## config.mk

```make
export PLATFORM = asap7
export DESIGN_NAME = imem_loader
export DESIGN_NICKNAME = d
export VERILOG_FILES = /design/src/rtl/imem_loader.sv
export SDC_FILE = /design/constraint.sdc
export NUM_CORES = 1
export LEC_CHECK = 0
export ABC_AREA = 1
export ABC_CLOCK_PERIOD_IN_PS = 450
export BUFFER_PORTS_ARGS = -buffer_cell BUFx2_ASAP7_75t_R
export CAP_MARGIN = 5
export CORE_ASPECT_RATIO = 1.25
export CORE_MARGIN = 2
export CORE_UTILIZATION = 38
export CORNER = BC
export CTS_CLUSTER_DIAMETER = 40
export DETAILED_ROUTE_END_ITERATION = 10
export HOLD_SLACK_MARGIN = 6.0
export PLACE_DENSITY = 0.59
export SLEW_MARGIN = 5
export SYNTH_ARGS = -nofsm -noshare
export SYNTH_HDL_FRONTEND = slang
export SYNTH_SLANG_ARGS = --single-unit
```

## constraint.sdc

```tcl
# times in ps, capacitances in fF
create_clock -name clk -period 450 [get_ports clk]
set_clock_uncertainty 20 [all_clocks]
set_input_delay 90 -clock clk [delete_from_list [all_inputs] [get_ports clk]]
set_output_delay 90 -clock clk [all_outputs]
set_load 2 [all_outputs]
```

## src/rtl/imem_loader.sv

```systemverilog
// imem_loader: byte-stream program loader feeding the instruction-memory write port.
// Accepts SYNC, LEN_LO, LEN_HI, then 4*N payload bytes (little-endian words),
// writes each assembled word to imem and keeps the core in reset until the image
// is complete. Optional trailing XOR checksum byte: define IMEM_LOADER_CHECKSUM_EN.
// Handshake: a byte transfers on a rising clk edge where in_valid & in_ready;
// in_ready drops only during the single WRITE cycle, and the source must hold
// its byte until it is accepted.
module imem_loader #(
    parameter int         ADDR_W      = 7,
    parameter logic [7:0] SYNC_BYTE   = 8'hA5,
    parameter int         TIMEOUT_CYC = 1000000
) (
    input  logic              clk,
    input  logic              rst,
    input  logic              in_valid,
    input  logic [7:0]        in_data,
    output logic              in_ready,
    output logic              we_o,
    output logic [ADDR_W-1:0] waddr_o,
    output logic [31:0]       wdata_o,
    output logic              cpu_rst_o,
    output logic              busy_o,
    output logic              done_o,
    output logic              err_o
);

    localparam int unsigned       DEPTH    = 1 << ADDR_W;
    localparam int                IDLE_W   = $clog2(TIMEOUT_CYC);
    localparam logic [IDLE_W-1:0] IDLE_MAX = IDLE_W'(TIMEOUT_CYC - 1);

`ifdef IMEM_LOADER_CHECKSUM_EN
    typedef enum logic [2:0] {IDLE, LEN0, LEN1, DATA, WRITE, CHK, DONE} state_t;
`else
    typedef enum logic [2:0] {IDLE, LEN0, LEN1, DATA, WRITE, DONE} state_t;
`endif

    state_t            state;
    logic [7:0]        len_lo;
    logic [ADDR_W:0]   len_q;
    logic [ADDR_W:0]   word_cnt;
    logic [1:0]        byte_cnt;
    logic [31:0]       asm_q;
    logic [IDLE_W-1:0] idle_cnt;
`ifdef IMEM_LOADER_CHECKSUM_EN
    logic [7:0]        xor_q;
`endif

    logic              hs;
    logic [15:0]       len_n;
    logic              len_bad;
    logic [ADDR_W:0]   word_nxt;
    logic              cnt_state;
    logic              timed_out;

    // Handshake, length decode and idle-timeout qualification.
    always_comb begin
        hs       = in_valid & in_ready;
        len_n    = {in_data, len_lo};
        len_bad  = (len_n == 16'd0) || ({16'd0, len_n} > DEPTH);
        word_nxt = word_cnt + {{ADDR_W{1'b0}}, 1'b1};
`ifdef IMEM_LOADER_CHECKSUM_EN
        cnt_state = (state == LEN0) || (state == LEN1) || (state == DATA) || (state == CHK);
`else
        cnt_state = (state == LEN0) || (state == LEN1) || (state == DATA);
`endif
        timed_out = cnt_state && !hs && (idle_cnt == IDLE_MAX);
    end

    // Loader FSM with registered outputs.
    always_ff @(posedge clk or negedge rst) begin
        if (!rst) begin
            state     <= IDLE;
            len_lo    <= '0;
            len_q     <= '0;
            word_cnt  <= '0;
            byte_cnt  <= '0;
            asm_q     <= '0;
            idle_cnt  <= '0;
`ifdef IMEM_LOADER_CHECKSUM_EN
            xor_q     <= '0;
`endif
            in_ready  <= 1'b1;
            we_o      <= 1'b0;
            waddr_o   <= '0;
            wdata_o   <= '0;
            cpu_rst_o <= 1'b1;
            busy_o    <= 1'b0;
            done_o    <= 1'b0;
            err_o     <= 1'b0;
        end else begin
            if (cnt_state) begin
                idle_cnt <= hs ? '0 : idle_cnt + 1'b1;
            end
            if (timed_out) begin
                // Abandon the frame; whatever was already written stays in imem.
                state  <= IDLE;
                err_o  <= 1'b1;
                busy_o <= 1'b0;
            end else begin
                case (state)
                    IDLE, DONE: begin
                        if (hs && in_data == SYNC_BYTE) begin
                            state     <= LEN0;
                            busy_o    <= 1'b1;
                            cpu_rst_o <= 1'b1;
                            err_o     <= 1'b0;
                            done_o    <= 1'b0;
                            word_cnt  <= '0;
                            byte_cnt  <= '0;
                            idle_cnt  <= '0;
`ifdef IMEM_LOADER_CHECKSUM_EN
                            xor_q     <= '0;
`endif
                        end
                    end
                    LEN0: begin
                        if (hs) begin
                            len_lo <= in_data;
                            state  <= LEN1;
                        end
                    end
                    LEN1: begin
                        if (hs) begin
                            len_q <= len_n[ADDR_W:0];
                            if (len_bad) begin
                                state  <= IDLE;
                                err_o  <= 1'b1;
                                busy_o <= 1'b0;
                            end else begin
                                state <= DATA;
                            end
                        end
                    end
                    DATA: begin
                        if (hs) begin
                            asm_q[{byte_cnt, 3'b000} +: 8] <= in_data;
                            byte_cnt <= byte_cnt + 2'd1;
`ifdef IMEM_LOADER_CHECKSUM_EN
                            xor_q    <= xor_q ^ in_data;
`endif
                            if (byte_cnt == 2'd3) begin
                                state    <= WRITE;
                                in_ready <= 1'b0;
                                we_o     <= 1'b1;
                                waddr_o  <= word_cnt[ADDR_W-1:0];
                                wdata_o  <= {in_data, asm_q[23:0]};
                            end
                        end
                    end
                    WRITE: begin
                        we_o     <= 1'b0;
                        in_ready <= 1'b1;
                        word_cnt <= word_nxt;
                        if (word_nxt == len_q) begin
`ifdef IMEM_LOADER_CHECKSUM_EN
                            state     <= CHK;
`else
                            state     <= DONE;
                            cpu_rst_o <= 1'b0;
                            done_o    <= 1'b1;
                            busy_o    <= 1'b0;
`endif
                        end else begin
                            state <= DATA;
                        end
                    end
`ifdef IMEM_LOADER_CHECKSUM_EN
                    CHK: begin
                        if (hs) begin
                            busy_o <= 1'b0;
                            if (in_data == xor_q) begin
                                state     <= DONE;
                                cpu_rst_o <= 1'b0;
                                done_o    <= 1'b1;
                            end else begin
                                state <= IDLE;
                                err_o <= 1'b1;
                            end
                        end
                    end
`endif
                    default: state <= IDLE;
                endcase
            end
        end
    end

endmodule
```

# --- Word level (Yosys, flattened, before mapping) ---
# Index checks and enable logic that the tools add are counted.
classes:
  n_addsub: 4
  n_lt_le_gt_ge: 1
  n_eq_ne: 20
  shifts: 2
  muxes: 40
  bitwise_logic: 2
  reduce_logical: 26
ops:
  columns: ["op", "n"]
  rows:
  - ["$mux W20", 5]
  - ["$bwmux W32", 1]
  - ["$shift A8 B7 Y32 const A", 1]
  - ["$shiftx A8 B7 Y32", 1]
  - ["$mux W3", 7]
  - ["$add A20 B1 Y20 const B", 1]
  - ["$eq A20 B20 Y1 const B", 1]
  - ["$reduce_and A4 Y1", 5]
  - ["$ne A3 B3 Y1 const B", 6]
  - ["$gt A16 B8 Y1 const B", 1]
  - ["$logic_not A16 Y1", 1]
  - ["$pmux W8 S2", 1]
  - ["$pmux W3 S5", 1]
  - ["$mux W1", 14]
  - ["$reduce_and A3 Y1", 4]
  - ["$pmux W1 S2", 5]
  - ["$reduce_and A5 Y1", 2]
  - ["$add A8 B1 Y8 const B", 1]
  - ["$eq A8 B8 Y1", 1]
  - ["$eq A8 B8 Y1 const B", 1]
  - ["$mux W8", 1]
  - ["$neg A5 Y7", 1]
  - ["$eq A3 B2 Y1 const B", 2]
  - ["$eq A3 B3 Y1 const B", 2]
  - ["19 further kinds", 29]
word_totals:
  reg_bits: 126
  in_bits: 11
  out_inout_bits: 45
  word_cells: 110

# --- Depth between registers and ports, before layout ---
# Gate-level depths: netlist of run 1.
depth:
  ltp_word: 7
  mapped_depth: 12
  ltp_nobuf: 11

# --- Worst setup path before layout of run 1 ---
# No wires, ideal clock.
synth_timing:
  kind: "input to register"
  startpoint: "input in_valid"
  endpoint: "register idle_cnt[15]"
  setup_time_ps: 15.2
  arrival_ps: 219.8
  required_time_ps: 414.8
  path_slack_ps: 195.0
  stages: 10
  path_buffers: 2
  cell_sequence: "NAND2x2 -> INVx2 -> AND4x1 -> AND2x2 -> AO21x1 -> BUFx6f -> INVx3 -> BUFx6f -> OAI21x1 -> AOI21x1"
synth_via:
  elab_chain_len: 6
  word_cells_on_any_way: 10
  classes_between: "5 x mux; 1 x bitwise; 4 x reduce/logical"
synth_rtl:
  columns: ["element", "line_no", "text"]
  rows:
  - ["from (decl)", "15", "input logic in_valid,"]
  - ["$and A1 B1 Y1 *", "57", "hs = in_valid & in_ready;"]
  - ["$mux W20", "92", "idle_cnt <= hs ? '0 : idle_cnt + 1'b1;"]
  - ["$mux W20", "91", "if (cnt_state) begin"]
  - ["$mux W20", "102", "if (hs && in_data == SYNC_BYTE) begin"]
  - ["$mux W20", "100", "case (state)"]
  - ["$mux W20 *", "94", "if (timed_out) begin"]
  - ["to (signal assigned)", "92", null]
  - ["to (decl)", "43", "logic [IDLE_W-1:0] idle_cnt;"]
# Every way passes the cells marked *; elsewhere a longest branch is shown, timed or not.
# A chain may end at the register's enable or synchronous reset.

# --- Final worst setup path of run 1 ---
layout_timing:
  startpoint: "register state[2]"
  endpoint: "register wdata_o[8]"
layout_via:
  elab_chain_len: 7
  word_cells_on_any_way: 9
  classes_between: "3 x eq/ne; 1 x bitwise; 5 x reduce/logical"
layout_rtl:
  columns: ["element", "line_no", "text"]
  rows:
  - ["from (decl)", "37", "state_t state;"]
  - ["from (signal assigned)", "72", "state <= IDLE;"]
  - ["from (signal assigned)", "96", "state <= IDLE;"]
  - ["from (signal assigned)", "103", "state <= LEN0;"]
  - ["$eq A3 B1 Y1 or $eq A3 B2 Y1 (tied branches)", "64", "cnt_state = (state == LEN0) || (state == LEN1) || (state == DATA);"]
  - ["$logic_or A1 B1 Y1 (2 in a row)", "64", null]
  - ["$logic_and A1 B1 Y1 (2 in a row)", "66", "timed_out = cnt_state && !hs && (idle_cnt == IDLE_MAX);"]
  - ["$not A1 Y1 (no source line)", null, null]
  - ["$reduce_and A4 Y1 (no source line) *", null, null]
  - ["to (signal assigned)", "146", "wdata_o <= {in_data, asm_q[23:0]};"]
  - ["to (decl)", "20", "output logic [31:0] wdata_o,"]
# Marked as above.

==> flow_summary.toml, run 1 <==
[cells_and_area]
antennaDiodeCount = 0
drive_gt1_frac = 0.2208
nNetsFinal = 836
fill_cells = 1265
syn_to_final_growth_pct = 17.93

[floorplanning]
initial_core_util = 0.3907
dieWidth_um = 17.93
io_pins = 56
rows = 63
die_y_um = 21.42
core_area_um2 = 236.1
dieArea_um2 = 384.1

[logic_synthesis]
synth_top_cell_by_area = "DFFASRHQNx1"
synth_area_um2 = 92.23
yosysWarnings = 1
ys_async_sr_fraction = 1.000
ys_top_cells_by_area = "DFFASRHQNx1 48%, NAND2x1 7.1%, NOR2x1 6.9%, AO21x1 6.2%, INVx1 4.9%"
synth_seq_cells = 118
synthFlopType = "DFFASRHQNx1"
synth_cell_types = 40
synthCells = 652
synth.top_cell.area_share = 0.4850
avgSynthCellArea_um2 = 0.1415
yosysSeqAreaShare = 0.4850

[place]
port-buffer-count = 55
gp_congestion = 0.5306
hpwlAfterDp_um = 1279

[setup_path]
rrSetupSlack_ps = 145
worst_r2r_endpoint = "wdata_o[8]$_DFFE_PN0P_"
arrival_ps = 332
reg2reg_depth = 9
critPathCaptureType = "flip-flop"
worst-path-max-fanout = 35
crit_type = "reg -> reg"
critPathLaunchType = "flip-flop"
worstPathRequired_ps = 477
rr_startpoint = "state[2]$_DFFE_PN0P_"

[detailed_routing]
firstDrtPassIters = 3
routed_wl_um = 1737
wl_per_cell_um = 1.802
avgViaCountPerCell = 6.017
drt_iter0_markers = 66
vias = 5800
drc = 0
ant_nets = 0

[clock_tree]
clockRootBuffer = "BUFx4"
postCtsHoldBufs = 0
cts_tree = "built"
h-tree-depth = 4
cts.sinks = 118
cts_resized = 0
cts_buffer_depth = 2
postCtsSetupRepairBufs = 0
cts_buffers = 17
path_clk_slew_ps = 11
clk_latency_ps = 62

[sta]
slew_headroom = 0.5903
hold_slack_ps = 19.82
fin_crit_ps = 305.3
setup_viol = 0
fin_crit_sh = 0.6785
tightest_slew_ps = 131.1
rsz0062_at_grt = "no"
maxSlewViolCount = 0
clock.fmax_ghz = 3.275
setup_tns_ps = 0
hold_violations = 0

[global_route]
grt_max_degree = 38
grt_pass1_wl_um = 2763
grt_overflow = 0
grt_pass1_vias = 5423
track_usage = 0.05623

[power]
power.density_nw_per_um2 = 6729
leakagePower_nw = 58.85
vdd_drop_max_mv = 2.583

[status]
status = "completed"

[worst_hold_path]
hold_end = "done_o$_DFFE_PN0P_"
min_from = "done_o$_DFFE_PN0P_"
whs_path_depth = 1
hp-class = "reg -> reg"

[flow_run]
cap_violations = 0
placed cells by master (no fill, tap or decap), drive strengths merged:
cell / synthesis / final
AND2: 12 / 12
AND3: 34 / 34
AND4: 10 / 10
AND5: 1 / 1
AO21: 66 / 66
AO22: 1 / 1
AOI21: 19 / 19
AOI22: 1 / 1
AOI221: 1 / 1
BUF: 24 / 81
CKINVDC: 0 / 1
DFFASRHQN: 118 / 118
INV: 113 / 124
NAND2: 83 / 83
NAND3: 8 / 8
NOR2: 77 / 77
NOR3: 3 / 3
OA21: 36 / 36
OA211: 1 / 1
OAI21: 19 / 19
OAI22: 3 / 3
OR2: 3 / 3
OR3: 1 / 1
OR4: 3 / 3
OR5: 1 / 1
TIEHI: 1 / 118
XNOR2: 5 / 5
XOR2: 8 / 8
worst max path at each step:
| stage | from | end | slack (ps) | cells past startpoint |
|---|---|---|---|---|
| finish | state[2]$_DFFE_PN0P_ | wdata_o[8]$_DFFE_PN0P_ | 145 | 9 |
| detailed placement | in_valid | wdata_o[5]$_DFFE_PN0P_ | 137 | 8 |
| CTS | state[2]$_DFFE_PN0P_ | wdata_o[1]$_DFFE_PN0P_ | 150 | 9 |
| global placement | in_valid | wdata_o[5]$_DFFE_PN0P_ | 139 | 8 |
| global route | state[2]$_DFFE_PN0P_ | wdata_o[5]$_DFFE_PN0P_ | 133 | 9 |
| floorplan | in_valid | idle_cnt[15]$_DFF_PN0_ | 195 | 10 |
layer usage:
layer  vias to the layer above  wire length, um  track usage
M1                        2287                -            -
M2                        3267              728       0.1316
M3                         209              841       0.1093
M4                          37              126      0.01816
M5                           0               41      0.01560
M6                           0                0            0
M7                           -                0            0
synth_stat cells, types with 2 or more instances:
cell         count
AND3x1          29
DFFASRHQNx1    118
BUFx3            3
AND2x2          11
AND3x4           5
AO21x1          65
XNOR2x2          5
OAI22x1          3
NOR2x2           4
OR4x1            3
INVx2            6
NAND3x1          8
BUFx6f           4
AND4x1          10
NAND2x1         75
OR2x2            3
INVx1          104
OA21x2          36
NOR2x1          73
INVx3            2
NOR3x1           2
BUFx2           16
OAI21x1         19
AOI21x1         19
NAND2x2          8
XOR2x2           7
worst max-delay path, stage by stage (launching register included):
cell and delay, ps:
DFFASRHQNx1 55, INVx2 17, NOR2x1 14, NAND2x1 20, NOR2x1 10, BUFx3 25, AND2x2 43, BUFx6f 32
NAND2x1 15, OA21x2 17
logic make-up after synthesis:
group	count (synthesis)	synth area share
other	1	0.0004742
AO/OA/AOI/OAI	147	0.1619
XOR/XNOR	13	0.02276
AND/OR/NAND/NOR	236	0.2512
buffers and inverters	137	0.07872
flip-flops	118	0.4850
flip-flops by register name, indices dropped and copies added, names as in the netlist, 2 cells and up:
signal,cells
idle_cnt,20
word_cnt,8
len_q,8
wdata_o,32
asm_q,24
waddr_o,7
state,3
byte_cnt,2
len_lo,8
power by group:
part	total, mW	switching, mW	internal, mW
clock network	0.448	0.188	0.260
registers	0.258	0	0.258
logic	0.0263	0.0228	0.00346
through the flow:
| stage | total power [mW] | area [um^2] | util | worst slack (ps) | std cells |
|---|---|---|---|---|---|
| final | 0.7319 | 108.8 | 0.4608 | 144.7 | 964 |
| after global routing | 0.7548 | 108.8 | 0.4608 | 133.2 | 964 |
| after CTS | 0.7387 | 108.8 | 0.4608 | 150.1 | 964 |
| after detailed placement | 0.2898 | 103.5 | 0.4386 | 136.5 | 932 |
| after global placement | 0.2897 | 103.5 | 0.4386 | 139.2 | 932 |
| after floorplan | 0.2752 | 97.35 | - | 195.0 | 769 |
cell type report:
cell class	count	area, um^2	share of cell area
inverters	113	5.132	0.04718
tie cells	118	5.161	0.04745
repair buffers	61	4.651	0.04276
multi-input cells	396	40.20	0.3696
clock inverters	12	1.312	0.01206
well taps	126	3.674	0.03378
flip-flops and latches	118	44.73	0.4113
clock buffers	20	3.907	0.03592
No activity file was read; power rests on OpenSTA's default activity.
==> run 2, diff against run 1 <==
Settings changed: ABC_CLOCK_PERIOD_IN_PS 450 to 260, PLACE_DENSITY 0.59 to 0.61.
Clock period 450 ps to 260 ps, I/O delays scaled along.
==> run 2 against run 1 <==
Via count up 2.4%. Sequential power up 73%. Combinational power up 100%. Die area unchanged. Global-route usage up 0.14 points. Worst hold slack worse by 11 ps. Register-to-register slack worse by 130 ps. Highest routed layer unchanged.
==> flow_summary.toml, run 2 (synthesis gave the netlist of run 1 again) <==
[status]
status = "completed"

[place]
placed_cell_area_um2 = 105.0
dp.cells = 948
port-buffer-count = 55
hpwlAfterDp_um = 1264
gp_congestion = 0.5350

[clock_tree]
path_clk_slew_ps = 11
cts_tree = "built"
postCtsSetupRepairBufs = 0
clk_latency_ps = 62
clockRootBuffer = "BUFx4"
cts_buffer_depth = 2
h-tree-depth = 4
cts_buffers = 17
cts.sinks = 118

[sta]
fin_crit_ps = 245.8
setup_viol = 0
slew_headroom = 0.6937
rsz0062_at_grt = "no"
clock.fmax_ghz = 4.068
hold_violations = 0
maxSlewViolCount = 0
tightest_slew_ps = 98.03
fin_crit_sh = 0.9456
setup_tns_ps = 0
hold_slack_ps = 8.504

[setup_path]
arrival_ps = 272
critPathLaunchType = "flip-flop"
worstPathRequired_ps = 287
critPathCaptureType = "flip-flop"
worst-path-max-fanout = 6
crit_type = "reg -> reg"

[detailed_routing]
vias = 5939
ant_nets = 0
wl_per_cell_um = 1.751
m4_length_um = 115
route.m3.wl_um = 889
topRoutingLayerUsed = "M5"
drt-m2-wl_um = 696
drc = 0
avgViaCountPerCell = 5.951
firstDrtPassIters = 3
routed_wl_um = 1747
drt_iter0_markers = 120

[global_route]
grt_overflow = 0
track_usage = 0.05763
grt_max_degree = 44
grt_pass1_vias = 5509
grt_pass1_wl_um = 2834

[power]
switching_share = 0.2492
leakagePower_nw = 61.97
p_int_mw = 0.9897
power.density_nw_per_um2 = 11800
vdd_drop_max_mv = 4.204
p_sw_mw = 0.3286
clkPwrFrac = 0.621
p_total_mw = 1.318
power_frac_comb = 0.040
p_seq_frac = 0.338

[floorplanning]
dieWidth_um = 17.93
io_pins = 56
initial_core_util = 0.3907
rows = 63
die_y_um = 21.42
core_area_um2 = 236.1
dieArea_um2 = 384.1

[cells_and_area]
antennaDiodeCount = 0
fin_cells = 998
largest_registers = "wdata_o x32, asm_q x24, idle_cnt x20"
nNetsFinal = 871
stdcell_area_um2 = 111.8
regMostFlops = "wdata_o"
largest_reg_flops = 32
syn_to_final_growth_pct = 21.18
drive_gt1_frac = 0.2523
fill_cells = 1280
layout_common_cells = "118 x DFFASRHQNx1, 118 x TIEHIx1, 104 x INVx1, 75 x NAND2x1, 74 x BUFx2"
multi_input_area_um2 = 40.26
register_area_um2 = 44.73

[flow_run]
cap_violations = 0

[worst_hold_path]
hp-class = "in -> reg"
## run 2: area by class of cell
type	count	area share
well taps	126	0.03287
clock inverters	5	0.003653
repair buffers	96	0.06666
tie cells	118	0.04618
inverters	113	0.04592
flip-flops and latches	118	0.4002
clock buffers	26	0.04435
multi-input cells	396	0.3602
## run 2: stage by stage
| stage | utilization | worst slack, ps |
|---|---|---|
| 6_report | 0.4735 | 14.15 |
| 5_1_grt | 0.4735 | 6.304 |
| 4_1_cts | 0.4729 | 13.60 |
| 3_5_place_dp | 0.4446 | 16.46 |
| 3_3_place_gp | 0.4446 | 17.68 |
| 2_1_floorplan | - | 18.08 |
## run 2: power groups by stage
stage | clock network (mW) | registers, mW | logic, mW
3_5_place_dp | 0 | 0.456 | 0.0461
5_1_grt | 0.854 | 0.446 | 0.0573
2_1_floorplan | 0 | 0.456 | 0.0203
3_3_place_gp | 0 | 0.456 | 0.0461
4_1_cts | 0.831 | 0.446 | 0.0531
6_report | 0.819 | 0.446 | 0.0529
## run 2: final timing paths
path	start	to	slack, ps	depth (start not counted)
worst max-delay path	state[1]$_DFFE_PN0P_	idle_cnt[14]$_DFF_PN0_	14	10
min in group asynchronous	rst	in_ready$_DFFE_PN1P_	21	5
worst min register to register	we_o$_DFFE_PN0P_	we_o$_DFFE_PN0P_	19	1
worst min-delay path	in_data[5]	asm_q[13]$_DFFE_PN0P_	9	3
worst max register to register	state[1]$_DFFE_PN0P_	idle_cnt[14]$_DFF_PN0_	14	10
max in group asynchronous	rst	cpu_rst_o$_DFFE_PN1P_	134	5
## run 2: repair_timing
item / in CTS / in global routing
hold buffers: 18 / 1
endpoints found under the setup margin: 0 / 2
hold endpoints to repair: 59 / 1
gates resized for setup: 0 / 1
## run 2: critical path: stages, from the launching register on
cell	delay (ps)
DFFASRHQNx1	55
AND2x4	21
NOR2x2	15
NAND2x2	17
NOR2x2	14
AND3x4	23
NAND2x2	13
INVx4	9
NAND2x2	11
AND2x2	15
OA21x2	15
## run 2: per-layer routing
metal / GRT usage / vias up
M4: 0.01877 / 47
M5: 0.01612 / 0
M3: 0.1181 / 217
M6: 0 / 0
M2: 0.1271 / 3318
M7: 0 / -
M1: - / 2357
==> run 3, diff against run 2 <==
Settings changed: REMOVE_ABC_BUFFERS set to 1.
==> run 3 against run 2 <==
Via count rose by 1.9%. Fmax down 1.3%. Critical path depth decreased by 3. Cell area rose by 0.43%. Clock-buffer cell count fell by 2. Critical endpoint is now wdata_o[21]$_DFFE_PN0P_.
==> flow_summary.toml, run 3 (synthesis gave the netlist of run 1 again) <==
[sta]
final.setup.worst_slack_ps = 10.88
tightest_slew_ps = 103.7
setup_tns_ps = 0
maxSlewViolCount = 0
clock.fmax_ghz = 4.014
setup_viol = 0
slew_headroom = 0.6760
rsz0062_at_grt = "no"
hold_violations = 0
fin_crit_ps = 249.1
fin_crit_sh = 0.9581

[worst_hold_path]
hp-class = "in -> reg"

[clock_tree]
h-tree-depth = 4
clk_latency_ps = 62
cts.sinks = 118
clockRootBuffer = "BUFx4"
cts_tree = "built"
path_clk_slew_ps = 13
cts_buffer_depth = 2
cts_buffers = 17

[cells_and_area]
antennaDiodeCount = 0
regMostFlops = "wdata_o"
nNetsFinal = 872
fill_cells = 1262
layout_common_cells = "118 x DFFASRHQNx1, 118 x TIEHIx1, 104 x INVx1, 75 x NAND2x1, 75 x BUFx2"
largest_reg_flops = 32
drive_gt1_frac = 0.2540
final_util = 0.4755
largest_registers = "wdata_o x32, asm_q x24, idle_cnt x20"
syn_to_final_growth_pct = 21.70
fin_cells = 1000

[detailed_routing]
vias = 6054
ant_nets = 0
drt_iter0_markers = 84
wl_per_cell_um = 1.777
topRoutingLayerUsed = "M5"
drc = 0
route.m3.wl_um = 924
avgViaCountPerCell = 6.054
m4_length_um = 111
drt-m2-wl_um = 699
firstDrtPassIters = 3
routed_wl_um = 1777

[global_route]
grt_pass1_vias = 5760
grt_pass1_wl_um = 2912
grt_max_degree = 53
track_usage = 0.05824
grt_overflow = 0

[power]
leakagePower_nw = 62.58
vdd_drop_max_mv = 7.492
p_total_mw = 1.338
power.density_nw_per_um2 = 11920

[place]
gp_congestion = 0.5397
port-buffer-count = 55
dp_slack_ps = 13.87
hpwlAfterDp_um = 1291
dp.cells = 948

[setup_path]
worst_r2r_endpoint = "wdata_o[21]$_DFFE_PN0P_"
worstPathRequired_ps = 287
critPathCaptureType = "flip-flop"
reg2reg_depth = 7
arrival_ps = 276
worst-path-max-fanout = 40
crit_slowest_cell = "DFFASRHQNx1"
slowest_delay_ps = 57
cp_cell_sequence = "NOR2x1 > NAND2x1 > NOR2x2 > AND2x2 > BUFx6f > NAND2x1 > OA21x2"
setup.worst_path.end = "wdata_o[21]$_DFFE_PN0P_"
rr_startpoint = "state[1]$_DFFE_PN0P_"
crit_top_cell = "NAND2x1"
rrSetupSlack_ps = 11
critPathLaunchType = "flip-flop"
crit_family = "simple AND/OR/NAND/NOR gates"
crit_type = "reg -> reg"
critPathBufInv = 1
crit_start = "state[1]$_DFFE_PN0P_"
crit_cells = 7

[floorplanning]
rows = 63
die_y_um = 21.42
initial_core_util = 0.3907
dieArea_um2 = 384.1
io_pins = 56
dieWidth_um = 17.93
core_area_um2 = 236.1

[status]
status = "completed"

[flow_run]
cap_violations = 0
run 3: cell types whose count changed in the layout (fill, tap and decap cells not counted), sizes merged:
cell	delta
INV	+3
BUF	-1
run 3: how the worst min path moves through the flow:
stage	start	to	slack, ps	depth (start not counted)
floorplan	rst	cpu_rst_o$_DFFE_PN1P_	6	0
global placement	we_o$_DFFE_PN0P_	we_o$_DFFE_PN0P_	19	1
detailed placement	we_o$_DFFE_PN0P_	we_o$_DFFE_PN0P_	19	1
CTS	in_data[5]	asm_q[21]$_DFFE_PN0P_	6	3
global route	in_data[1]	wdata_o[25]$_DFFE_PN0P_	6	4
finish	in_data[1]	wdata_o[25]$_DFFE_PN0P_	8	4
run 3: worst reg2reg max path, delay by kind of cell, from the launching register on:
| family | cells | stage delay, ps |
|---|---|---|
| AOI/OAI and AO/OA | 1 | 17 |
| DFF | 1 | 57 |
| buffers and inverters | 1 | 23 |
| and+or+nand+nor | 5 | 116 |
run 3: repair_timing:
action / CTS / global route
endpoints found under the hold margin: 56 / 1
gates resized for setup: 0 / 1
setup endpoints to repair: 0 / 8
hold buffers: 19 / 1
setup buffers: 0 / 0
run 3: per-layer routing:
metal	track usage	vias up
M7	0	-
M2	0.1261	3451
M6	0	0
M3	0.1227	198
M5	0.01539	0
M1	-	2361
M4	0.01837	44
run 3: area by class of cell:
type,instances,area [um^2],area share
inverter,113,5.132,0.04572
multi-input combinational,396,40.26,0.3586
clock inverter,8,0.6998,0.006235
sequential,118,44.73,0.3985
tie,118,5.161,0.04598
tap,126,3.674,0.03273
clock buffer,24,4.782,0.04260
timing repair buffer,97,7.815,0.06962
run 3: where the power goes:
part,switching [mW],internal (mW)
clock,0.307,0.532
sequential,0,0.446
combinational,0.0410,0.0128
run 3: per-stage QoR:
step	hold WS (ps)	instance area (um^2)
after floorplan	6.208	95.22
after global placement	18.72	105.3
after detailed placement	19.28	105.3
after CTS	6.021	112.1
after global routing	6.465	112.3
final	8.295	112.3
